`src/rtl/flag_cond_unit_if.sv`:
```
// Bus bundle between the ALU/branch side and flag_cond_unit.
// FLAG_STICKY_V_EN adds clr_sticky / v_sticky to the bundle.
interface flag_cond_unit_if;
  logic       upd_valid;
  logic [3:0] upd_flags;
  logic [7:0] upd_result;
  logic       cond_valid;
  logic [3:0] cond_code;
  logic       push;
  logic       pop;
  logic [3:0] flags;
  logic [7:0] result_q;
  logic       cond_out_valid;
  logic       cond_taken;
  logic       stk_full;
  logic       stk_empty;
  logic       stk_err;
`ifdef FLAG_STICKY_V_EN
  logic       clr_sticky;
  logic       v_sticky;

  modport master (
    output upd_valid, upd_flags, upd_result, cond_valid, cond_code, push, pop, clr_sticky,
    input  flags, result_q, cond_out_valid, cond_taken, stk_full, stk_empty, stk_err, v_sticky
  );

  modport slave (
    input  upd_valid, upd_flags, upd_result, cond_valid, cond_code, push, pop, clr_sticky,
    output flags, result_q, cond_out_valid, cond_taken, stk_full, stk_empty, stk_err, v_sticky
  );
`else
  modport master (
    output upd_valid, upd_flags, upd_result, cond_valid, cond_code, push, pop,
    input  flags, result_q, cond_out_valid, cond_taken, stk_full, stk_empty, stk_err
  );

  modport slave (
    input  upd_valid, upd_flags, upd_result, cond_valid, cond_code, push, pop,
    output flags, result_q, cond_out_valid, cond_taken, stk_full, stk_empty, stk_err
  );
`endif
endinterface

```
`src/rtl/flag_cond_unit.sv`:
```
// Architectural {z,c,n,v} flag register, condition evaluator and flag save LIFO.
// Optional sticky overflow flag is enabled with the FLAG_STICKY_V_EN macro.
module flag_cond_unit #(
  parameter int DEPTH = 4
) (
  input logic             clk,
  input logic             rst_n,
  flag_cond_unit_if.slave bus
);

  localparam int IDXW = (DEPTH > 1) ? $clog2(DEPTH) : 1;
  localparam int PTRW = IDXW + 1;
  localparam logic [PTRW-1:0] PTR_MAX = PTRW'(DEPTH);

  typedef enum logic [2:0] {
    STK_IDLE = 3'd0,
    STK_PUSH = 3'd1,
    STK_POP  = 3'd2,
    STK_SWAP = 3'd3,
    STK_ERR  = 3'd4
  } stk_op_e;

  // Flag bit order is {z,c,n,v}; codes 8/9 read C as the borrow of a subtract.
  function automatic logic cond_eval(input logic [3:0] code, input logic [3:0] f);
    logic z;
    logic c;
    logic n;
    logic v;
    logic r;
    z = f[3];
    c = f[2];
    n = f[1];
    v = f[0];
    case (code)
      4'd0:    r = z;
      4'd1:    r = ~z;
      4'd2:    r = c;
      4'd3:    r = ~c;
      4'd4:    r = n;
      4'd5:    r = ~n;
      4'd6:    r = v;
      4'd7:    r = ~v;
      4'd8:    r = ~c & ~z;
      4'd9:    r = c | z;
      4'd10:   r = (n == v);
      4'd11:   r = (n != v);
      4'd12:   r = ~z & (n == v);
      4'd13:   r = z | (n != v);
      4'd14:   r = 1'b1;
      4'd15:   r = 1'b0;
      default: r = 1'b0;
    endcase
    return r;
  endfunction

  logic [3:0]      flags_q, flags_d;
  logic [7:0]      res_q, res_d;
  logic [PTRW-1:0] sp_q, sp_d;
  logic [3:0]      stk_q [DEPTH];
  logic            err_q, err_d;
  logic            full_q, full_d;
  logic            empty_q, empty_d;
  logic            cov_q, cov_d;
  logic            ctk_q, ctk_d;

  stk_op_e         stk_op_s;
  logic            sp_empty_s;
  logic            sp_full_s;
  logic [IDXW-1:0] top_idx_s;
  logic [IDXW-1:0] wr_idx_s;
  logic            wr_en_s;

  assign sp_empty_s = (sp_q == {PTRW{1'b0}});
  assign sp_full_s  = (sp_q == PTR_MAX);
  assign top_idx_s  = IDXW'(sp_q - PTRW'(1));

  // Classify the push/pop request; illegal requests collapse to STK_ERR.
  always_comb begin
    stk_op_s = STK_IDLE;
    if (bus.push && bus.pop) begin
      if (sp_empty_s) begin
        stk_op_s = STK_ERR;
      end else begin
        stk_op_s = STK_SWAP;
      end
    end else if (bus.push) begin
      if (sp_full_s) begin
        stk_op_s = STK_ERR;
      end else begin
        stk_op_s = STK_PUSH;
      end
    end else if (bus.pop) begin
      if (sp_empty_s) begin
        stk_op_s = STK_ERR;
      end else begin
        stk_op_s = STK_POP;
      end
    end else begin
      stk_op_s = STK_IDLE;
    end
  end

  // Next-state for pointer, stack write port, flags, result and condition output.
  always_comb begin
    sp_d     = sp_q;
    wr_en_s  = 1'b0;
    wr_idx_s = top_idx_s;
    err_d    = err_q;
    case (stk_op_s)
      STK_PUSH: begin
        wr_en_s  = 1'b1;
        wr_idx_s = sp_q[IDXW-1:0];
        sp_d     = sp_q + PTRW'(1);
      end
      STK_POP: begin
        sp_d = sp_q - PTRW'(1);
      end
      STK_SWAP: begin
        wr_en_s  = 1'b1;
        wr_idx_s = top_idx_s;
      end
      STK_ERR: begin
        err_d = 1'b1;
      end
      STK_IDLE: begin
        sp_d = sp_q;
      end
      default: begin
        sp_d = sp_q;
      end
    endcase

    // A legal restore outranks the ALU update; result still follows upd_valid.
    if ((stk_op_s == STK_POP) || (stk_op_s == STK_SWAP)) begin
      flags_d = stk_q[top_idx_s];
    end else if (bus.upd_valid) begin
      flags_d = bus.upd_flags;
    end else begin
      flags_d = flags_q;
    end

    if (bus.upd_valid) begin
      res_d = bus.upd_result;
    end else begin
      res_d = res_q;
    end

    full_d  = (sp_d == PTR_MAX);
    empty_d = (sp_d == {PTRW{1'b0}});

    cov_d = bus.cond_valid;
    if (bus.cond_valid) begin
      ctk_d = cond_eval(bus.cond_code, flags_d);
    end else begin
      ctk_d = 1'b0;
    end
  end

  // Architectural state and registered outputs.
  always_ff @(posedge clk or negedge rst_n) begin
    if (!rst_n) begin
      flags_q <= 4'b0000;
      res_q   <= 8'h00;
      sp_q    <= {PTRW{1'b0}};
      err_q   <= 1'b0;
      full_q  <= 1'b0;
      empty_q <= 1'b1;
      cov_q   <= 1'b0;
      ctk_q   <= 1'b0;
    end else begin
      flags_q <= flags_d;
      res_q   <= res_d;
      sp_q    <= sp_d;
      err_q   <= err_d;
      full_q  <= full_d;
      empty_q <= empty_d;
      cov_q   <= cov_d;
      ctk_q   <= ctk_d;
    end
  end

  // Save-stack storage; always written with the pre-update flags.
  always_ff @(posedge clk or negedge rst_n) begin
    if (!rst_n) begin
      for (int i = 0; i < DEPTH; i++) begin
        stk_q[i] <= 4'b0000;
      end
    end else if (wr_en_s) begin
      stk_q[wr_idx_s] <= flags_q;
    end else begin
      stk_q[wr_idx_s] <= stk_q[wr_idx_s];
    end
  end

  assign bus.flags          = flags_q;
  assign bus.result_q       = res_q;
  assign bus.cond_out_valid = cov_q;
  assign bus.cond_taken     = ctk_q;
  assign bus.stk_full       = full_q;
  assign bus.stk_empty      = empty_q;
  assign bus.stk_err        = err_q;

`ifdef FLAG_STICKY_V_EN
  logic vs_q, vs_d;

  // Sticky overflow: a set in the same cycle as a clear wins.
  always_comb begin
    if (flags_d[0]) begin
      vs_d = 1'b1;
    end else if (bus.clr_sticky) begin
      vs_d = 1'b0;
    end else begin
      vs_d = vs_q;
    end
  end

  // Sticky overflow register.
  always_ff @(posedge clk or negedge rst_n) begin
    if (!rst_n) begin
      vs_q <= 1'b0;
    end else begin
      vs_q <= vs_d;
    end
  end

  assign bus.v_sticky = vs_q;
`endif

endmodule

```
`src/flat_wrapper.sv`:
```
// flat-port wrapper written by rule: the top's interface ports become plain ports
module flag_cond_unit_flat 
#(
  parameter int DEPTH = 4
)
  (clk, rst_n, bus_upd_valid, bus_upd_flags, bus_upd_result, bus_cond_valid, bus_cond_code, bus_push, bus_pop, bus_flags, bus_result_q, bus_cond_out_valid, bus_cond_taken, bus_stk_full, bus_stk_empty, bus_stk_err);
  flag_cond_unit_if bus_i ();
  input logic clk;
  input logic rst_n;
  input wire logic [$bits(bus_i.upd_valid)-1:0] bus_upd_valid;
  input wire logic [$bits(bus_i.upd_flags)-1:0] bus_upd_flags;
  input wire logic [$bits(bus_i.upd_result)-1:0] bus_upd_result;
  input wire logic [$bits(bus_i.cond_valid)-1:0] bus_cond_valid;
  input wire logic [$bits(bus_i.cond_code)-1:0] bus_cond_code;
  input wire logic [$bits(bus_i.push)-1:0] bus_push;
  input wire logic [$bits(bus_i.pop)-1:0] bus_pop;
  output wire logic [$bits(bus_i.flags)-1:0] bus_flags;
  output wire logic [$bits(bus_i.result_q)-1:0] bus_result_q;
  output wire logic [$bits(bus_i.cond_out_valid)-1:0] bus_cond_out_valid;
  output wire logic [$bits(bus_i.cond_taken)-1:0] bus_cond_taken;
  output wire logic [$bits(bus_i.stk_full)-1:0] bus_stk_full;
  output wire logic [$bits(bus_i.stk_empty)-1:0] bus_stk_empty;
  output wire logic [$bits(bus_i.stk_err)-1:0] bus_stk_err;
  assign bus_i.upd_valid = bus_upd_valid;
  assign bus_i.upd_flags = bus_upd_flags;
  assign bus_i.upd_result = bus_upd_result;
  assign bus_i.cond_valid = bus_cond_valid;
  assign bus_i.cond_code = bus_cond_code;
  assign bus_i.push = bus_push;
  assign bus_i.pop = bus_pop;
  assign bus_flags = bus_i.flags;
  assign bus_result_q = bus_i.result_q;
  assign bus_cond_out_valid = bus_i.cond_out_valid;
  assign bus_cond_taken = bus_i.cond_taken;
  assign bus_stk_full = bus_i.stk_full;
  assign bus_stk_empty = bus_i.stk_empty;
  assign bus_stk_err = bus_i.stk_err;
  flag_cond_unit #(.DEPTH(DEPTH)) u_core (.clk(clk), .rst_n(rst_n), .bus(bus_i));
endmodule
```
`config.mk`:
```
export PLATFORM = asap7
export DESIGN_NAME = flag_cond_unit_flat
export DESIGN_NICKNAME = d
export VERILOG_FILES = /design/src/rtl/flag_cond_unit_if.sv /design/src/rtl/flag_cond_unit.sv /design/src/flat_wrapper.sv
export SDC_FILE = /design/constraint.sdc
export NUM_CORES = 1
export LEC_CHECK = 0
export ABC_AREA = 1
export BUFFER_PORTS_ARGS = -buffer_cell BUFx2_ASAP7_75t_R
export CORE_ASPECT_RATIO = 0.5
export CORE_UTILIZATION = 25
export CORNER = TC
export CTS_BUF_LIST = BUFx4_ASAP7_75t_R BUFx8_ASAP7_75t_R BUFx16f_ASAP7_75t_R
export CTS_CLUSTER_DIAMETER = 30
export DETAILED_ROUTE_END_ITERATION = 10
export HOLD_SLACK_MARGIN = 3.0
export PLACE_DENSITY_LB_ADDON = 0.05
export SLEW_MARGIN = 10
export SYNTH_ARGS = -nofsm -noshare
export SYNTH_HDL_FRONTEND = slang
export SYNTH_SLANG_ARGS = --single-unit
```
`constraint.sdc`:
```
# times in ps, capacitances in fF
create_clock -name clk -period 410 [get_ports clk]
set_clock_uncertainty 5 [all_clocks]
set_input_delay 82 -clock clk [delete_from_list [all_inputs] [get_ports clk]]
set_output_delay 82 -clock clk [all_outputs]
set_load 5 [all_outputs]
```
==> results by group, run 1 <==
Pwr
  • Peak VDD IR: 1.946 mV
  • Leak: ~26 nW
  • PD cells: 12700 mW/mm^2
  • Total chip power: 0.5371 mW

Timing
  • Fmax: approximately 2900 MHz
  • Tmin final: about 340 ps
  • Max Slew Vio Count: 0
  • Hold Slack: between 20 and 25 ps
  • Final hold vios: 0
  • Tcrit/Tclk final: 0.8407
  • Post-route setup slack: approximately 65 ps
  • Relative slew slack: 0.4346
  • Finish-stage setup viols: 0
  • Setup_tns: 0 ps
  • RSZ-0062 raised after global routing: no
  • Worst-Margin Slew: 180.9 ps

Final layout
  • Fillers: ~710
  • Final nets: between 300 and 400
  • Post-route insts no fill: 427
  • Design area: 42.30 um^2
  • FF+latch area: 13.65 um^2
  • Share of cells above drive strength 1: 0.2027
  • Fin util: 0.2980
  • Area occupied by multi-input gates: 18.68 um^2
  • Syn-to-layout area delta: 16.88%
  • Ant diodes: 0

Yosys
  • Syn_area_per_cell: about 0.12 um^2
  • Yosys cell types: 24
  • Yosys reg bits: 36
  • Largest area contributor in the synthesized netlist: DFFASRHQNx1
  • Async set-reset flop share out of synthesis: 1.000
  • Commonest cells post-synth: NOR2x1, INVx1, DFFASRHQNx1, AO21x1, NAND2x1
  • Ys Warns: 1
  • Synth top area share: 0.3771
  • Mapped cell area: 36.19 um^2
  • Synth Instances: 294
  • Most numerous cell in the Yosys netlist: NOR2x1
  • Sequential cell area fraction in the yosys report: 0.3771
  • Top post-synthesis cells by area: DFFASRHQNx1, NOR2x1, AO21x1, NAND2x1, INVx1
  • Synth Flop Type: DFFASRHQNx1

Clock network
  • Clock slew at reported path FFs: 23 ps
  • CTS H-tree lvls: 2
  • Post-cts resize count: 0
  • Clock sink count: 36
  • Max Root-Sink Buffers: 2
  • CTS tree: built
  • Latest clock arrival within the worst-skew pair: 57 ps
  • CTS Hold Bufs: 0
  • Num CTS Buffers: 5
  • Clk root buf: BUFx4
  • Setup Buffers After CTS: 0

Critical path
  • Largest stage delay, worst path: 74 ps
  • Startpoint Class: flop
  • Critical Path AT: about 380 ps
  • Worst-path maximum fanout: 8
  • Worst endpoint required time: between 400 and 500 ps
  • CP endpoint kind: flop
  • Worst Path Class, Setup: flop to flop
  • Slowest-stage cell, CP: DFFASRHQNx1
  • Most frequent CP cell: NOR2x1
  • Worst-path cell chain: BUFx3 -> NOR2x1 -> NOR2x1 -> NAND2x1 -> OAI21x1 -> OR3x1 -> NOR2x1 -> AO21x1

Global route
  • Grt total ovfl: 0
  • Global-route wire length before repair: 1.249 mm
  • Largest net degree at the start of global routing: 37
  • Vias in the first global route: around 2300
  • Global routing usage on M4: 0.02228
  • M3 Track Usage GR: 0.08613
  • GRT Total Usage: 0.05128
  • Routing usage on M2: 0.1297
  • Gr busiest metal: M2

Routing
  • Routed Antenna Nets: 0
  • Vias: between 2000 and 3000
  • Detailed Route WL: 802 um
  • WL per Instance: 1.878 um
  • DRT iter0 DRCs: 27
  • Via density per instance: 5.911
  • Pre-antenna DRT Iters: 3
  • DR DRC count: 0

Placed design
  • Pre-CTS WS: 66.41 ps
  • PortBufs: 38
  • Post-DP HPWL: 626 um
  • Dpl cell area: 41.63 um^2
  • Placed insts: 420
  • Final Wtd Congestion: 0.5716

Floorplan
  • Core area: 141.9 um^2
  • Die W: 19.01 um
  • Initial core utilization: 0.2550
  • Die H: about 11 um
  • FP Rows: 31
  • Die ar.: 199.8 um^2
  • Boundary pin count: 39

Hold path
  • Type of the most critical hold path: primary input to flop

Flow run
  • Maxcap violations: 0

Status
  • Outcome: finished clean
critical path: cells and delay by family, from the launching register on:
kind / cells / cell delay (ps)
buf+inv: 1 / 36
compound gates: 2 / 35
flops: 1 / 74
simple gates: 5 / 175
power by group:
group,internal (mW),switching [mW],total (mW)
Combinational,0.107,0.196,0.303
Clock,0.0271,0.0363,0.0634
Sequential,0.136,0.0345,0.170
Total,0.270,0.267,0.537
sequential cells by signal, indices dropped and copies added, names as in the netlist:
register                   flops
u_core.stk_q                  16
u_core.bus.stk_err             1
u_core.bus.stk_full            1
u_core.bus.result_q            8
u_core.bus.stk_empty           1
u_core.bus.cond_out_valid      1
u_core.bus.flags               4
u_core.sp_q                    3
u_core.bus.cond_taken          1
final cells by class:
class | count | share of cell area
clock buffer | 6 | 0.01448
clock inverter | 1 | 0.001379
inverter | 56 | 0.05998
multi-input combinational | 185 | 0.4416
sequential | 36 | 0.3226
tap | 62 | 0.04274
tie | 36 | 0.03723
timing repair buffer | 45 | 0.07997
layer usage:
metal | vias to the layer above | wire, um
M4 | 26 | 57
M6 | 0 | 0
M7 | - | 0
M5 | 0 | 22
M1 | 999 | -
M2 | 1399 | 391
M3 | 100 | 331
worst paths after layout:
kind                            slack, ps  cells after the start               start                         to
worst max-delay path                   65                      8      u_core.sp_q[1]            u_core.stk_q[2]
worst min-delay path                   21                      1      bus_cond_valid  u_core.bus.cond_out_valid
worst max register to register         65                      8      u_core.sp_q[1]            u_core.stk_q[2]
worst min register to register         62                      2  u_core.bus.stk_err         u_core.bus.stk_err
max in group asynchronous             277                      1               rst_n       u_core.bus.stk_empty
min in group asynchronous              50                      1               rst_n            u_core.stk_q[9]
cell usage in the layout (no fill, tap or decap):
master / Yosys / routed
AND2x2: 8 / 8
AND3x1: 2 / 2
AO21x1: 32 / 32
AO22x1: 1 / 1
AOI21x1: 14 / 14
AOI221x1: 1 / 1
BUFx2: 14 / 38
BUFx3: 0 / 7
BUFx4: 0 / 6
DFFASRHQNx1: 36 / 36
INVx1: 52 / 52
INVx2: 3 / 4
INVx4: 1 / 1
NAND2x1: 30 / 30
NAND2x2: 4 / 4
NAND3x1: 9 / 9
NOR2x1: 55 / 55
NOR2x2: 2 / 2
NOR3x1: 3 / 3
OA21x2: 1 / 1
OAI21x1: 16 / 16
OR3x1: 4 / 4
TIEHIx1: 1 / 36
XOR2x2: 3 / 3
cells by family after synthesis:
group | count (synthesis) | share of synthesized area
and+or+nand+nor | 117 | 0.3167
buffers and inverters | 72 | 0.1056
AOI/OAI and AO/OA | 65 | 0.1861
DFF | 36 | 0.3771
xor gates and xnor gates | 3 | 0.01330
other | 1 | 0.001209
Note: power is estimated with default switching activity, not from simulation.
==> inputs of run 2 (changes only) <==
- ABC_AREA: 1 -> 0
- clock period: 410 -> 352 ps (I/O delays scaled with it)
==> run 2 against run 1 <==
Sequential share of layout area grew 2.6 points; non-clock buffer count grew 1; via count shrank 8.6%; synthesized area shrank 8.8%; fmax grew 5.7%; count of clock-buffer cells in the layout grew 1; synthesized cell count shrank 16%; critical path depth is the same; clock power grew 33%; sequential power grew 26%; cell count shrank 11%; highest routed layer unchanged.
==> results by group, run 2 <==
Status
  • Outcome: finished clean

Routing
  • WL per Instance: 1.939 um
  • DRT iter0 DRCs: between 50 and 60
  • Via density per instance: ~6.1
  • Pre-antenna DRT Iters: 2
  • Detailed Route WL: approximately 730 um
  • DR DRC count: 0
  • Vias: 2306
  • Routed Antenna Nets: 0

Hold path
  • Type of the most critical hold path: primary input to flop
  • Hold Crit Start: bus_cond_valid

Placed design
  • Pre-CTS WS: 30.73 ps
  • Placed insts: 370
  • Post-DP HPWL: about 560 um
  • PortBufs: 38
  • Final Wtd Congestion: between 0.5 and 0.6

Yosys
  • Compound-Gate Fraction of Synth Area: 0.2416
  • Synth Instances: 246
  • Sequential cell area fraction in the yosys report: 0.4134
  • Adder-Cell Fraction of Synth Area: 0
  • Syn_area_per_cell: about 0.13 um^2
  • Largest area contributor in the synthesized netlist: DFFASRHQNx1
  • Largest family of logic cells by synthesized area: compound AO/OA/AOI/OAI gates
  • Commonest cells post-synth: DFFASRHQNx1, NAND2x1, INVx1, OA21x2, AO21x1
  • Synth Flop Type: DFFASRHQNx1
  • Yosys cell types: 35
  • Post-synthesis xor/xnor area fraction: 0.02959
  • Async set-reset flop share out of synthesis: 1.000
  • Yosys reg bits: 36
  • Top post-synthesis cells by area: DFFASRHQNx1, NAND2x1, OA21x2, AO21x1, INVx1
  • Mapped cell area: 33.01 um^2
  • Simple logic cell fraction of the synthesized area: 0.2208
  • Ys Warns: 1
  • Synth top area share: 0.4134

Global route
  • Vias in the first global route: 2170
  • Grt total ovfl: 0
  • Global-route wire length before repair: 1.142 mm
  • GRT Total Usage: 0.05019
  • Largest net degree at the start of global routing: 24

Floorplan
  • Initial core utilization: 0.2602
  • Die W: approximately 18 um
  • Boundary pin count: 39
  • Core area: 126.8 um^2
  • Die H: 10.13 um
  • Die ar.: 184.8 um^2
  • FP Rows: 29

Clock network
  • Setup Buffers After CTS: 0
  • Clock slew at reported path FFs: 23 ps
  • CTS H-tree lvls: 2
  • Clock sink count: 36
  • Num CTS Buffers: 5
  • Max Root-Sink Buffers: 2
  • Clk root buf: BUFx4
  • Post-cts resize count: 0
  • CTS Hold Bufs: 0
  • CTS tree: built
  • Latest clock arrival within the worst-skew pair: 56 ps

Critical path
  • Worst Path Class, Setup: flop to flop
  • Slowest-stage cell, CP: DFFASRHQNx1
  • Critical Path AT: 360 ps
  • Largest stage delay, worst path: 69 ps
  • Startpoint Class: flop
  • Crit path from: u_core.sp_q[0]
  • Worst-path cell chain: BUFx3 -> NAND2x1 -> OA211x2 -> OA21x2 -> OR5x1 -> AOI21x1 -> AO211x2 -> OA31x2
  • R2r startpoint: u_core.sp_q[0]
  • Worst-path maximum fanout: 12
  • Worst endpoint required time: 386 ps
  • CP endpoint kind: flop
  • Worst R2R Setup Slack: 26 ps

Timing
  • Max Slew Vio Count: 0
  • Setup_tns: 0 ps
  • RSZ-0062 raised after global routing: no
  • Finish-stage setup viols: 0
  • Relative slew slack: 0.6536
  • Post-route setup slack: ~26 ps
  • Worst-Margin Slew: 110.9 ps
  • Final hold vios: 0
  • Tmin final: approximately 330 ps
  • Tcrit/Tclk final: 0.9262
  • Fmax: 3067 MHz

Pwr
  • Leak: 25.34 nW
  • Total chip power: between 0.6 and 0.7 mW
  • Peak VDD IR: 3.027 mV
  • PD cells: 16440 mW/mm^2

Final layout
  • Most common cell after layout, fill and taps aside: BUFx2
  • Share of cells above drive strength 1: 0.3719
  • Fin util: 0.3082
  • Max reg flops: 16
  • Commonest non-fill, non-tap cells in the layout: BUFx2, NAND2x1, DFFASRHQNx1, TIEHIx1, INVx1
  • Largest register by flop count: u_core.stk_q
  • Syn-to-layout area delta: 18.42%
  • Final nets: 341
  • Ant diodes: 0
  • Post-route insts no fill: 378

Flow run
  • Maxcap violations: 0
-- run 2: cell types whose count changed after synthesis, sizes merged, moves of 7 or more --
| cell | delta |
|---|---|
| AND2 | +7 |
| AOI21 | -12 |
| OA211 | +11 |
| OAI21 | -12 |
| OA21 | +23 |
| INV | -20 |
| NOR2 | -50 |
| NAND3 | -8 |
| AO21 | -12 |
-- run 2: cell families after synthesis --
group,count (synthesis)
buffers and inverters,51
other,1
and+or+nand+nor,81
AOI/OAI and AO/OA,71
xor gates and xnor gates,6
DFF,36
-- run 2: report_power, final --
part / switching, mW / internal, mW
logic: 0.181 / 0.162
registers: 0.0378 / 0.177
clock network: 0.0430 / 0.0415
total: 0.262 / 0.380
-- run 2: path summary, 6_finish.rpt --
kind / end / depth (start not counted)
max reg2reg: u_core.bus.cond_taken / 8
min: u_core.bus.cond_out_valid / 1
min reg2reg: u_core.bus.stk_err / 1
max in group asynchronous: u_core.bus.cond_out_valid / 2
min in group asynchronous: u_core.bus.stk_full / 1
max: u_core.bus.cond_taken / 8
-- run 2: worst max-delay path: cells and delay by family, from the launching register on --
kind | cells | cell delay [ps]
compound gates | 5 | 136
flops | 1 | 69
simple gates | 2 | 62
buf+inv | 1 | 37
-- run 2: area by class of cell --
cell class | instances | area (um^2)
Multi-Input combinational cell | 158 | 16.24
Inverter | 36 | 1.589
Tie cell | 36 | 1.575
Timing Repair Buffer | 46 | 3.470
Clock inverter | 1 | 0.08748
Tap cell | 58 | 1.691
Clock buffer | 7 | 0.7873
Sequential cell | 36 | 13.65
Fill cell | 635 | 87.76
-- run 2: metrics by stage --
stage	hold slack, ps	cell area, um^2
after floorplan	38.73	34.54
after global placement	52.45	38.21
after detailed placement	52.09	38.21
after CTS	7.815	39.09
after global routing	6.564	39.09
final	10.30	39.09
-- run 2: metal layers --
layer  share of wire  GRT usage  wire [um]
M7                 0          0          0
M6                 0          0          0
M5             0.035    0.01567         26
M4             0.045    0.01624         33
M3              0.43    0.09012        317
M2              0.49     0.1229        356
==> inputs of run 3 (changes only) <==
- ABC_AREA: 0 -> 1
==> run 3 against run 2 <==
Cell count up 14%; critical path depth up 4; global-route usage about the same; clock power down 15%; fmax down 2.2%; worst hold slack worse by 0.32 ps; first-iteration DRC count down 15%; wire length up 7.2%; combinational power up 8.5%; largest power group unchanged; count of clock-buffer cells in the layout down 2.
==> results by group, run 3 (same netlist as run 1, synthesis figures left out) <==
Status
  • Outcome: finished clean

Global route
  • GRT Total Usage: 0.05011
  • Largest net degree at the start of global routing: 37
  • Global-route wire length before repair: 1.233 mm
  • Grt total ovfl: 0
  • Vias in the first global route: 2429

Critical path
  • Worst r2r dst: u_core.bus.cond_taken
  • Worst-path cell chain: BUFx6f -> INVx1 -> NOR2x1 -> OAI21x1 -> NAND2x1 -> AOI21x1 -> NOR2x2 -> OAI21x1 -> INVx1 -> NOR2x1 -> NOR2x1 -> AOI21x1
  • WP buf/inv: 3
  • R2r startpoint: u_core.sp_q[0]
  • Critical Path AT: 367 ps
  • CP delay by family, top: compound AO/OA/AOI/OAI gates
  • Worst-path maximum fanout: 13
  • Worst Path Class, Setup: flop to flop
  • Most frequent CP cell: NOR2x1
  • Worst endpoint required time: approximately 390 ps
  • Startpoint Class: flop
  • Slowest-stage cell, CP: DFFASRHQNx1
  • R2R depth: 12
  • Largest stage delay, worst path: 77 ps
  • Worst R2R Setup Slack: 19 ps
  • CP endpoint kind: flop

Final layout
  • Most common cell after layout, fill and taps aside: NOR2x1
  • Commonest non-fill, non-tap cells in the layout: NOR2x1, INVx1, BUFx2
  • Share of cells above drive strength 1: 0.2147
  • Syn-to-layout area delta: 18.25%
  • Final nets: 390
  • Ant diodes: 0
  • Largest register by flop count: u_core.stk_q
  • Max reg flops: 16

Routing
  • DRT iter0 DRCs: between 40 and 50
  • WL per Instance: 1.828 um
  • Pre-antenna DRT Iters: 3
  • DR DRC count: 0
  • Detailed Route WL: 786 um
  • Vias: 2515
  • Routed Antenna Nets: 0
  • Via density per instance: 5.849

Hold path
  • Hold Crit Start: bus_cond_valid
  • Type of the most critical hold path: primary input to flop
  • Worst Hold Endpoint: u_core.bus.cond_out_valid
  • Worst hold stages: 1

Clock network
  • CTS Hold Bufs: 0
  • Max Root-Sink Buffers: 2
  • CTS H-tree lvls: 2
  • Num CTS Buffers: 5
  • Clock sink count: 36
  • Clock slew at reported path FFs: 25 ps
  • Clk root buf: BUFx4
  • Latest clock arrival within the worst-skew pair: 58 ps
  • CTS tree: built

Placed design
  • Final Wtd Congestion: about 0.56
  • PortBufs: 38
  • Post-DP HPWL: approximately 610 um

Timing
  • Tcrit/Tclk final: 0.9469
  • Setup_tns: 0 ps
  • Fmax: 3000 MHz
  • Hold Slack: 9.976 ps
  • Relative slew slack: 0.4523
  • Worst-Margin Slew: 175.2 ps
  • Tmin final: 333.3 ps
  • Max Slew Vio Count: 0
  • Final hold vios: 0
  • Finish-stage setup viols: 0
  • RSZ-0062 raised after global routing: no

Floorplan
  • Die ar.: 199.8 um^2
  • Boundary pin count: 39
  • Initial core utilization: 0.2550
  • FP Rows: 31
  • Die W: 19.01 um
  • Core area: around 140 um^2
  • Die H: around 11 um

Flow run
  • Maxcap violations: 0

Pwr
  • Peak VDD IR: 2.498 mV
  • Leak: 27.10 nW
  • PD cells: 14830 mW/mm^2
run 3: area by class of cell:
cell class                 count  area, um^2
fill                         730       99.13
multi-input combinational    185       18.74
sequential                    36       13.65
timing repair buffer          48       3.820
inverter                      56       2.552
tap                           62       1.808
tie                           36       1.575
clock buffer                   5      0.5103
clock inverter                 2      0.1458
run 3: worst max path at each step:
stage	start	to	depth (start not counted)
floorplan	u_core.sp_q[1]	u_core.bus.cond_taken	12
global placement	u_core.sp_q[0]	u_core.bus.cond_taken	12
detailed placement	u_core.sp_q[0]	u_core.bus.cond_taken	12
CTS	u_core.sp_q[0]	u_core.bus.cond_taken	12
global route	u_core.sp_q[0]	u_core.bus.cond_taken	12
finish	u_core.sp_q[0]	u_core.bus.cond_taken	12
run 3: metrics by stage:
step / util / cells / worst slack, ps / area [um^2] / total power, mW
after CTS: 0.3000 / 429 / 11.41 / 42.57 / 0.6378
after global placement: 0.2954 / 422 / 14.46 / 41.92 / 0.5663
after global routing: 0.3015 / 430 / 3.337 / 42.79 / 0.6655
final: 0.3015 / 430 / 18.70 / 42.79 / 0.6346
after floorplan: - / 329 / 9.381 / 37.72 / 0.5035
after detailed placement: 0.2954 / 422 / 15.09 / 41.92 / 0.5645
run 3: what timing repair did:
action                     4_1_cts  5_1_grt
resized for setup                0        2
setup buffers                    0        1
setup endpoints to repair        0        1
run 3: per-layer routing:
metal	global-route usage	part of all wire	wire length, um
M7	0	0	0
M6	0	0	0
M5	0.01356	0.028	22
M4	0.01994	0.060	47
M3	0.08816	0.43	341
M2	0.1237	0.48	375
run 3: where the power goes:
part	leakage, nW	total (mW)	internal [mW]	switching [mW]
sequential	5.99	0.190	0.158	0.0322
clock	0.750	0.0720	0.0279	0.0441
combinational	20.4	0.372	0.134	0.238
total	27.1	0.635	0.320	0.315
run 3: worst register-to-register path, delay by kind of cell (launching register included):
family	cells	stage delay (ps)
flops	1	77
compound gates	4	79
buf+inv	3	76
simple gates	5	78
